$ cat src/rtl/fetch_unit_pkg.sv
// Shared types and constants for the byte-serial instruction fetch stage.
package fetch_unit_pkg;
    localparam int WORD_WIDTH = 32;
    localparam int INST_WIDTH = 32;
    localparam int DATA_WIDTH = 8;
    localparam int INST_BYTES = 4;
    localparam int CNT_W      = 3;

    // ADDI x0,x0,0
    localparam logic [INST_WIDTH-1:0] NOP_INST = 32'h0000_0013;

    typedef enum logic [1:0] {
        FETCH,
        ISSUE,
        FAULT
    } fetch_state_t;

    typedef logic [CNT_W-1:0] byte_cnt_t;

    localparam byte_cnt_t FULL_COUNT = byte_cnt_t'(INST_BYTES);
endpackage

$ cat src/rtl/fetch_unit_inst_byte_buffer.sv
// Little-endian 4-byte instruction assembler: appends one byte per write,
// or takes a partially/fully assembled word from another buffer in one load.
module inst_byte_buffer
    import fetch_unit_pkg::*;
(
    input  logic                  i_clk,
    input  logic                  i_rst_n,
    input  logic                  i_clear,
    input  logic                  i_we,
    input  logic [DATA_WIDTH-1:0] i_byte,
    input  logic                  i_load,
    input  logic [INST_WIDTH-1:0] i_load_word,
    input  byte_cnt_t             i_load_count,
    output byte_cnt_t             o_count,
    output logic                  o_full,
    output logic [INST_WIDTH-1:0] o_word
);
    logic [INST_WIDTH-1:0] word_q, word_d;
    byte_cnt_t             count_q, count_d;

    assign o_full  = (count_q == FULL_COUNT);
    assign o_count = count_q;
    assign o_word  = word_q;

    // Clear wins over load, load wins over a byte write.
    always_comb begin
        word_d  = word_q;
        count_d = count_q;
        if (i_clear) begin
            word_d  = '0;
            count_d = '0;
        end else if (i_load) begin
            word_d  = i_load_word;
            count_d = i_load_count;
        end else if (i_we && !o_full) begin
            for (int i = 0; i < INST_BYTES; i++) begin
                if (count_q == byte_cnt_t'(i)) begin
                    word_d[8*i +: 8] = i_byte;
                end
            end
            count_d = count_q + byte_cnt_t'(1);
        end
    end

    always_ff @(posedge i_clk) begin
        if (!i_rst_n) begin
            word_q  <= '0;
            count_q <= '0;
        end else begin
            word_q  <= word_d;
            count_q <= count_d;
        end
    end
endmodule

$ cat src/rtl/fetch_unit.sv
// Instruction fetch stage: reads each instruction a byte per cycle, prefetches
// the next sequential one while the current executes, and handles redirects.
module fetch_unit
    import fetch_unit_pkg::*;
#(
    parameter logic [WORD_WIDTH-1:0] RESET_PC = 32'h0000_0000
) (
    input  logic                  i_clk,
    input  logic                  i_rst_n,
    output logic [WORD_WIDTH-1:0] o_imem_addr,
    input  logic [DATA_WIDTH-1:0] i_imem_data,
    output logic [INST_WIDTH-1:0] o_inst,
    output logic [WORD_WIDTH-1:0] o_pc,
    output logic                  o_inst_valid,
    input  logic                  i_exec_done,
    input  logic                  i_pc_change,
    input  logic [WORD_WIDTH-1:0] i_new_pc,
    output logic                  o_fault
);
    fetch_state_t          state_q, state_d;
    logic [WORD_WIDTH-1:0] pc_q, pc_d;
    logic [WORD_WIDTH-1:0] addr_q, addr_d;

    logic                  pri_we, pri_clear, pri_load, pri_full;
    byte_cnt_t             pri_count;
    logic [INST_WIDTH-1:0] pri_word;
    logic                  pf_we, pf_clear, pf_full;
    byte_cnt_t             pf_count;
    logic [INST_WIDTH-1:0] pf_word;

    logic [INST_WIDTH-1:0] merged_word;
    byte_cnt_t             merged_count;

    inst_byte_buffer u_primary (
        .i_clk        (i_clk),
        .i_rst_n      (i_rst_n),
        .i_clear      (pri_clear),
        .i_we         (pri_we),
        .i_byte       (i_imem_data),
        .i_load       (pri_load),
        .i_load_word  (merged_word),
        .i_load_count (merged_count),
        .o_count      (pri_count),
        .o_full       (pri_full),
        .o_word       (pri_word)
    );

    inst_byte_buffer u_prefetch (
        .i_clk        (i_clk),
        .i_rst_n      (i_rst_n),
        .i_clear      (pf_clear),
        .i_we         (pf_we),
        .i_byte       (i_imem_data),
        .i_load       (1'b0),
        .i_load_word  ('0),
        .i_load_count ('0),
        .o_count      (pf_count),
        .o_full       (pf_full),
        .o_word       (pf_word)
    );

    assign o_imem_addr  = addr_q;
    assign o_pc         = pc_q;
    assign o_inst_valid = (state_q == ISSUE) && pri_full;
    assign o_inst       = o_inst_valid ? pri_word : NOP_INST;
    assign o_fault      = (state_q == FAULT);

    always_comb begin
        state_d   = state_q;
        pc_d      = pc_q;
        addr_d    = addr_q;
        pri_we    = 1'b0;
        pri_clear = 1'b0;
        pri_load  = 1'b0;
        pf_we     = 1'b0;
        pf_clear  = 1'b0;

        // Prefetch contents including the byte arriving this cycle, so a
        // sequential hand-off never has to re-read it.
        merged_word  = pf_word;
        merged_count = pf_count;
        if (!pf_full) begin
            merged_word[{pf_count[1:0], 3'b000} +: 8] = i_imem_data;
            merged_count = pf_count + byte_cnt_t'(1);
        end

        case (state_q)
            FETCH: begin
                pri_we = 1'b1;
                if (pri_count == FULL_COUNT - byte_cnt_t'(1)) begin
                    state_d = ISSUE;
                    addr_d  = pc_q + 32'd4;
                end else begin
                    addr_d = pc_q + 32'(pri_count) + 32'd1;
                end
            end
            ISSUE: begin
                pf_we = !pf_full;
                if (merged_count != FULL_COUNT) begin
                    addr_d = pc_q + 32'd4 + 32'(merged_count);
                end
                if (i_exec_done) begin
                    pf_we = 1'b0;
                    if (i_pc_change) begin
                        if (i_new_pc[1:0] != 2'b00) begin
                            state_d = FAULT;
                            addr_d  = addr_q;
                        end else begin
                            state_d   = FETCH;
                            pc_d      = i_new_pc;
                            addr_d    = i_new_pc;
                            pri_clear = 1'b1;
                            pf_clear  = 1'b1;
                        end
                    end else begin
                        pc_d     = pc_q + 32'd4;
                        pri_load = 1'b1;
                        pf_clear = 1'b1;
                        if (merged_count == FULL_COUNT) begin
                            state_d = ISSUE;
                            addr_d  = pc_q + 32'd8;
                        end else begin
                            state_d = FETCH;
                            addr_d  = pc_q + 32'd4 + 32'(merged_count);
                        end
                    end
                end
            end
            default: ;
        endcase
    end

    always_ff @(posedge i_clk) begin
        if (!i_rst_n) begin
            state_q <= FETCH;
            pc_q    <= RESET_PC;
            addr_q  <= RESET_PC;
        end else begin
            state_q <= state_d;
            pc_q    <= pc_d;
            addr_q  <= addr_d;
        end
    end
endmodule

$ cat config.mk
export PLATFORM = asap7
export DESIGN_NAME = fetch_unit
export DESIGN_NICKNAME = d
export VERILOG_FILES = /design/src/rtl/fetch_unit_pkg.sv /design/src/rtl/fetch_unit_inst_byte_buffer.sv /design/src/rtl/fetch_unit.sv
export SDC_FILE = /design/constraint.sdc
export NUM_CORES = 1
export LEC_CHECK = 0
export ABC_AREA = 1
export BUFFER_PORTS_ARGS = -buffer_cell BUFx4_ASAP7_75t_R
export CORE_MARGIN = 0.5
export CORE_UTILIZATION = 64
export CORNER = BC
export CTS_BUF_LIST = BUFx8_ASAP7_75t_R BUFx16f_ASAP7_75t_R
export DETAILED_ROUTE_END_ITERATION = 10
export PLACE_DENSITY = 0.95
export SLEW_MARGIN = 30
export SYNTH_ARGS = -nofsm -noshare
export SYNTH_HDL_FRONTEND = slang
export SYNTH_SLANG_ARGS = --single-unit
$ cat constraint.sdc
# times in ps, capacitances in fF
create_clock -name i_clk -period 930 [get_ports i_clk]
set_clock_uncertainty 20 [all_clocks]
set_input_delay 279 -clock i_clk [delete_from_list [all_inputs] [get_ports i_clk]]
set_output_delay 279 -clock i_clk [all_outputs]
set_load 5 [all_outputs]
# Word-level counts from Yosys, hierarchy flattened
# Cells that the tools add are included.
word_totals:
  regBits: 136
  latchBits: 0
  ramBits: 0
  romBits: 0
  output_inout_bits: 98
  word_cells: 108
  mem_count: 0
classes:
  addsub: 8
  n_mul: 0
  div: 0
  order_cmp: 0
  eq_ne: 17
  shifts: 2
  mux: 39
  n_bitwise: 1
  n_reduce_logical: 28
ops:
  columns: ["operator", "count"]
  rows:
  - ["$mux W32", 11]
  - ["$add A32 B3 Y32", 2]
  - ["$pmux W32 S2", 1]
  - ["$add A32 B1 Y32 const B", 1]
  - ["$add A32 B3 Y32 const B", 1]
  - ["$add A32 B4 Y32 const B", 1]
  - ["$bwmux W32", 1]
  - ["$mux W8", 4]
  - ["$shift A8 B7 Y32 const A", 1]
  - ["$shiftx A8 B7 Y32", 1]
  - ["$reduce_and A2 Y1", 8]
  - ["$mux W1", 14]
  - ["$reduce_bool A2 Y1", 7]
  - ["$eq A3 B2 Y1 const B", 4]
  - ["$eq A3 B3 Y1 const B", 3]
  - ["$mux W3", 3]
  - ["$reduce_and A3 Y1", 3]
  - ["$mux W2", 4]
  - ["$neg A5 Y7", 1]
  - ["$add A3 B1 Y3 const B", 2]
  - ["$eq A3 B1 Y1 const B", 2]
  - ["$logic_not A3 Y1", 2]
  - ["$ne A2 B2 Y1 const B", 2]
  - ["$ne A4 B4 Y1 const B", 1]
  - ["other kinds (11)", 15]

# Depth between registers and ports, before layout
depth:
  word_depth: 7
  depth_mapped: 16
  ltp_nobuf: 16

# Cells and area by module
# A second synthesis with hierarchy kept.
unflattened:
  hier_cells: 1489
  hier_area_um2: 169.886
modules_own_cells:
  columns: ["module", "n_inst", "cells_per_inst", "area_each_um2", "seq_area_each_um2"]
  rows:
  - ["fetch_unit", 1, 1033, 111.464, 19.246]
  - ["inst_byte_buffer at u_primary", 1, 228, 29.364, 10.206]
  - ["inst_byte_buffer at u_prefetch", 1, 228, 29.058, 10.206]

# Least setup slack after synthesis
# Ideal clock, no wire load.
synth_timing:
  path_kind: "reg2out"
  start: "reg state_q[1]"
  end: "out o_inst[18]"
  arrival_time_ps: 207.1
  t_required_ps: 631.0
  path_slack_ps: 423.9
  stages_incl_launch_ff: 9
  path_buffers: 3
  path_cell_list: "DFFHQNx1 INVx1 NOR2x1 BUFx2 INVx1 NOR2x1 BUFx2 BUFx2 AND2x2"
synth_via:
  elab_chain_len: 3
synth_lines:
  columns: ["element", "line_no", "source"]
  rows:
  - ["start: declaration", "fetch_unit.sv:20", "fetch_state_t state_q, state_d;"]
  - ["start signal: assignment", "fetch_unit.sv:139", "state_q <= state_d;"]
  - ["$eq A2 B1 Y1", "fetch_unit.sv:64", "assign o_inst_valid = (state_q == ISSUE) && pri_full;"]
  - ["$logic_and A1 B1 Y1", "fetch_unit.sv:64", null]
  - ["via o_inst_valid", "fetch_unit.sv:14", "output logic o_inst_valid,"]
  - ["$mux W32", "fetch_unit.sv:65", "assign o_inst = o_inst_valid ? pri_word : NOP_INST;"]
  - ["end: declaration", "fetch_unit.sv:12", "output logic [INST_WIDTH-1:0] o_inst,"]
# The timed path passes the listed nets, and every way through them passes these cells.

# Worst setup path after layout
layout_timing:
  start: "reg state_q[1]"
  end: "out o_inst[12]"
layout_via:
  elab_chain_len: 3
layout_lines:
  columns: ["element", "line_no"]
  rows:
  - ["$eq A2 B1 Y1", "fetch_unit.sv:64"]
  - ["$logic_and A1 B1 Y1", "fetch_unit.sv:64"]
  - ["$mux W32", "fetch_unit.sv:65"]
# No other way between the ends.

==> impl_metrics.py <==
metrics = {
    "timing": {
        "worstMarginPinSlew_ps": 217,
        "post-route-min-period_ps": 719,
        "relSlewSlack_pct": 32.1,
        "rsz0062_at_grt": "no",
        "fmax_mhz": 1390,
        "period_share_pct": 77.3,
        "maxSlewViolCount": 0,
        "fin_setup_tns_ps": 0,
        "setup_viol": 0,
        "hold_viol": 0,
    },
    "die": {
        "initial_core_util_pct": 65.2,
        "dieArea_sq_um": 266,
        "die_width_um": 16.3,
        "die_h_um": 16.3,
        "rows": 56,
        "core_sq_um": 230,
        "io_pins": 142,
    },
    "cts": {
        "ctsHoldBuffers": 0,
        "cts_inserted_buffers": 17,
        "cts_setup_buffers": 0,
        "clkSlewWorstSetupHoldPaths_ps": 11,
        "cts_tree": "built",
        "cts.sinks": 136,
        "insertion_delay_ps": 62,
        "htreeDepth": 4,
        "cts_root_buffer": "BUFx8",
        "post_cts_resize_count": 0,
        "clockBufferDepth": 2,
    },
    "detailed_routing": {
        "routed_wl_um": 3620,
        "vias_per_cell": 7.98,
        "drt_iter0_drc": 297,
        "via_count": 12014,
        "firstDrtPassIters": 4,
        "wire_per_inst_um": 2.40,
        "ant_nets": 0,
        "drcViolationCount": 0,
    },
    "worst_setup_path": {
        "startpoint_type": "flip-flop",
        "cp_max_fo": 22,
        "slowest_stage": "INVx1",
        "cp-end-kind": "primary output",
        "cp.required_ps": 631,
        "max_stage_delay_ps": 86,
        "cp.arrival_ps": 420,
        "worstPathCellList": "INVx1 > NOR2x1 > INVx1 > NOR2x1 > INVx1 > NOR2x1 > BUFx4",
        "crit_type": "reg -> out",
    },
    "place": {
        "placedCellCount": 1473,
        "dpl.hpwl_um": 2650,
        "place_congestion": 0.637,
        "io_buffers": 141,
    },
    "logic_synthesis": {
        "synth_top_cell_by_area": "DFFHQNx1",
        "yosys.cell_types.count": 38,
        "netlist.area_leader.share_pct": 26.4,
        "synthFlopType": "DFFHQNx1",
        "synth_area_leaders": "DFFHQNx1, NAND2x1, NOR2x1, AO21x1, INVx1",
        "synth_fp_nets": 1339,
        "yosysWarningCount": 1,
        "synthesis.area_sq_um": 150,
        "synth_cells": 1292,
        "syn_area_per_cell_sq_um": 0.116,
        "async_flop_share_pct": 0,
        "ys_seq_area_share_pct": 26.4,
        "ys_ff_latch": 136,
    },
    "finish": {
        "drive_gt1_share_pct": 33.5,
        "stdcell_count": 1505,
        "fill_cells": 980,
        "final_common_cell": "INVx1",
        "nets": 1427,
        "diodes": 0,
        "final_util_pct": 74.1,
        "most-common-layout-cells": "INVx1, BUFx4, DFFHQNx1",
        "area_growth_syn_to_layout_pct": 13.7,
    },
    "global_routing": {
        "grtUsageTotal_pct": 16.8,
        "grt_max_degree": 47,
        "grt_first_pass_wirelength_um": 5650,
        "grt.overflow.total": 0,
        "grt_pass1_vias": 11023,
    },
    "outcome": {
        "status": "completed",
    },
    "hold_path": {
        "hp-class": "reg -> reg",
    },
    "power_and_ir_drop": {
        "ir_drop_uv": 2530,
        "powerDensity_mw_per_mm2": 5000,
        "p_leak_nw": 114,
        "finalPower_uw": 853,
    },
    "job": {
        "max-cap-violations": 0,
    },
}
==> final timing paths <==
| kind | startpoint | endpoint | slack, ps | depth (start not counted) |
|---|---|---|---|---|
| min reg2reg | o_imem_addr[0]$_SDFFE_PN0P_ | o_imem_addr[0]$_SDFFE_PN0P_ | 23 | 1 |
| min | o_imem_addr[0]$_SDFFE_PN0P_ | o_imem_addr[0]$_SDFFE_PN0P_ | 23 | 1 |
| max | state_q[1]$_SDFFE_PN0P_ | o_inst[12] | 211 | 7 |
| max reg2reg | state_q[1]$_SDFFE_PN0P_ | o_imem_addr[20]$_SDFFE_PN0P_ | 456 | 10 |
==> cell type report <==
type                       instances  area [sq um]  area share, %
clock buffer                      17          5.31           3.11
clock inverter                    15          3.08           1.80
inverter                         206          9.17           5.37
multi-input combinational        874          95.4           55.9
sequential                       136          39.7           23.2
tap                              112          3.27           1.91
timing repair buffer             145          14.7           8.64
==> Yosys cell counts (all sizes together), types with 21 or more instances <==
library cell and n:
AND2 45, AOI21 64, NAND2 139, OA21 76
OR2 21, NAND3 26, INV 206, OAI21 37
NOR2 138, AND3 31, DFFHQN 136, AO21 112
AO22 31, NOR3 22, BUF 76, OA211 60
XOR2 31
==> power breakdown <==
group | leakage (nW) | internal, mW | switching (mW)
Combinational | 84.3 | 0.108 | 0.134
Clock | 6.93 | 0.180 | 0.134
Sequential | 22.3 | 0.275 | 0.0225
==> through the flow <==
step / cell area (sq um) / setup WS (ps) / hold WS (ps)
6_report: 171 / 211 / 23.0
5_1_grt: 171 / 190 / 24.7
4_1_cts: 171 / 211 / 23.6
3_5_place_dp: 162 / 237 / 22.9
3_3_place_gp: 162 / 241 / 22.2
2_1_floorplan: 150 / 424 / 19.1
==> worst max-delay path: cells and delay by family, from the launching register on <==
kind	cells	cell delay, ps
buffers and inverters	4	193
AND/OR/NAND/NOR	3	104
flip-flops	1	49
==> kinds of logic (layout without fill, tap and decap cells) <==
family | after synthesis | count (layout) | synth area share [%]
adder cells (fa/ha/maj) | 3 | 3 | 0.408
AND/OR/NAND/NOR | 428 | 428 | 29.4
buffers and inverters | 282 | 383 | 10.0
XOR/XNOR | 37 | 37 | 4.01
AO/OA/AOI/OAI | 406 | 406 | 29.7
flip-flops | 136 | 136 | 26.4
==> registers in the layout (all words and copies together), names as in the netlist <==
signal and flops:
o_imem_addr 32, o_pc 32, u_prefetch.o_word 32, u_primary.o_word 32
u_prefetch.o_count 3, u_primary.o_count 3, state_q 2
==> routing by layer <==
metal | global-route usage, % | wire length (um) | vias up
M1 | - | - | 4397
M2 | 38.3 | 1120 | 6272
M3 | 35.0 | 1820 | 1179
M4 | 4.74 | 571 | 164
M5 | 3.32 | 103 | 2
M6 | 0 | 0 | 0
M7 | 0 | 0 | -
(Power assumes the default switching activity.)
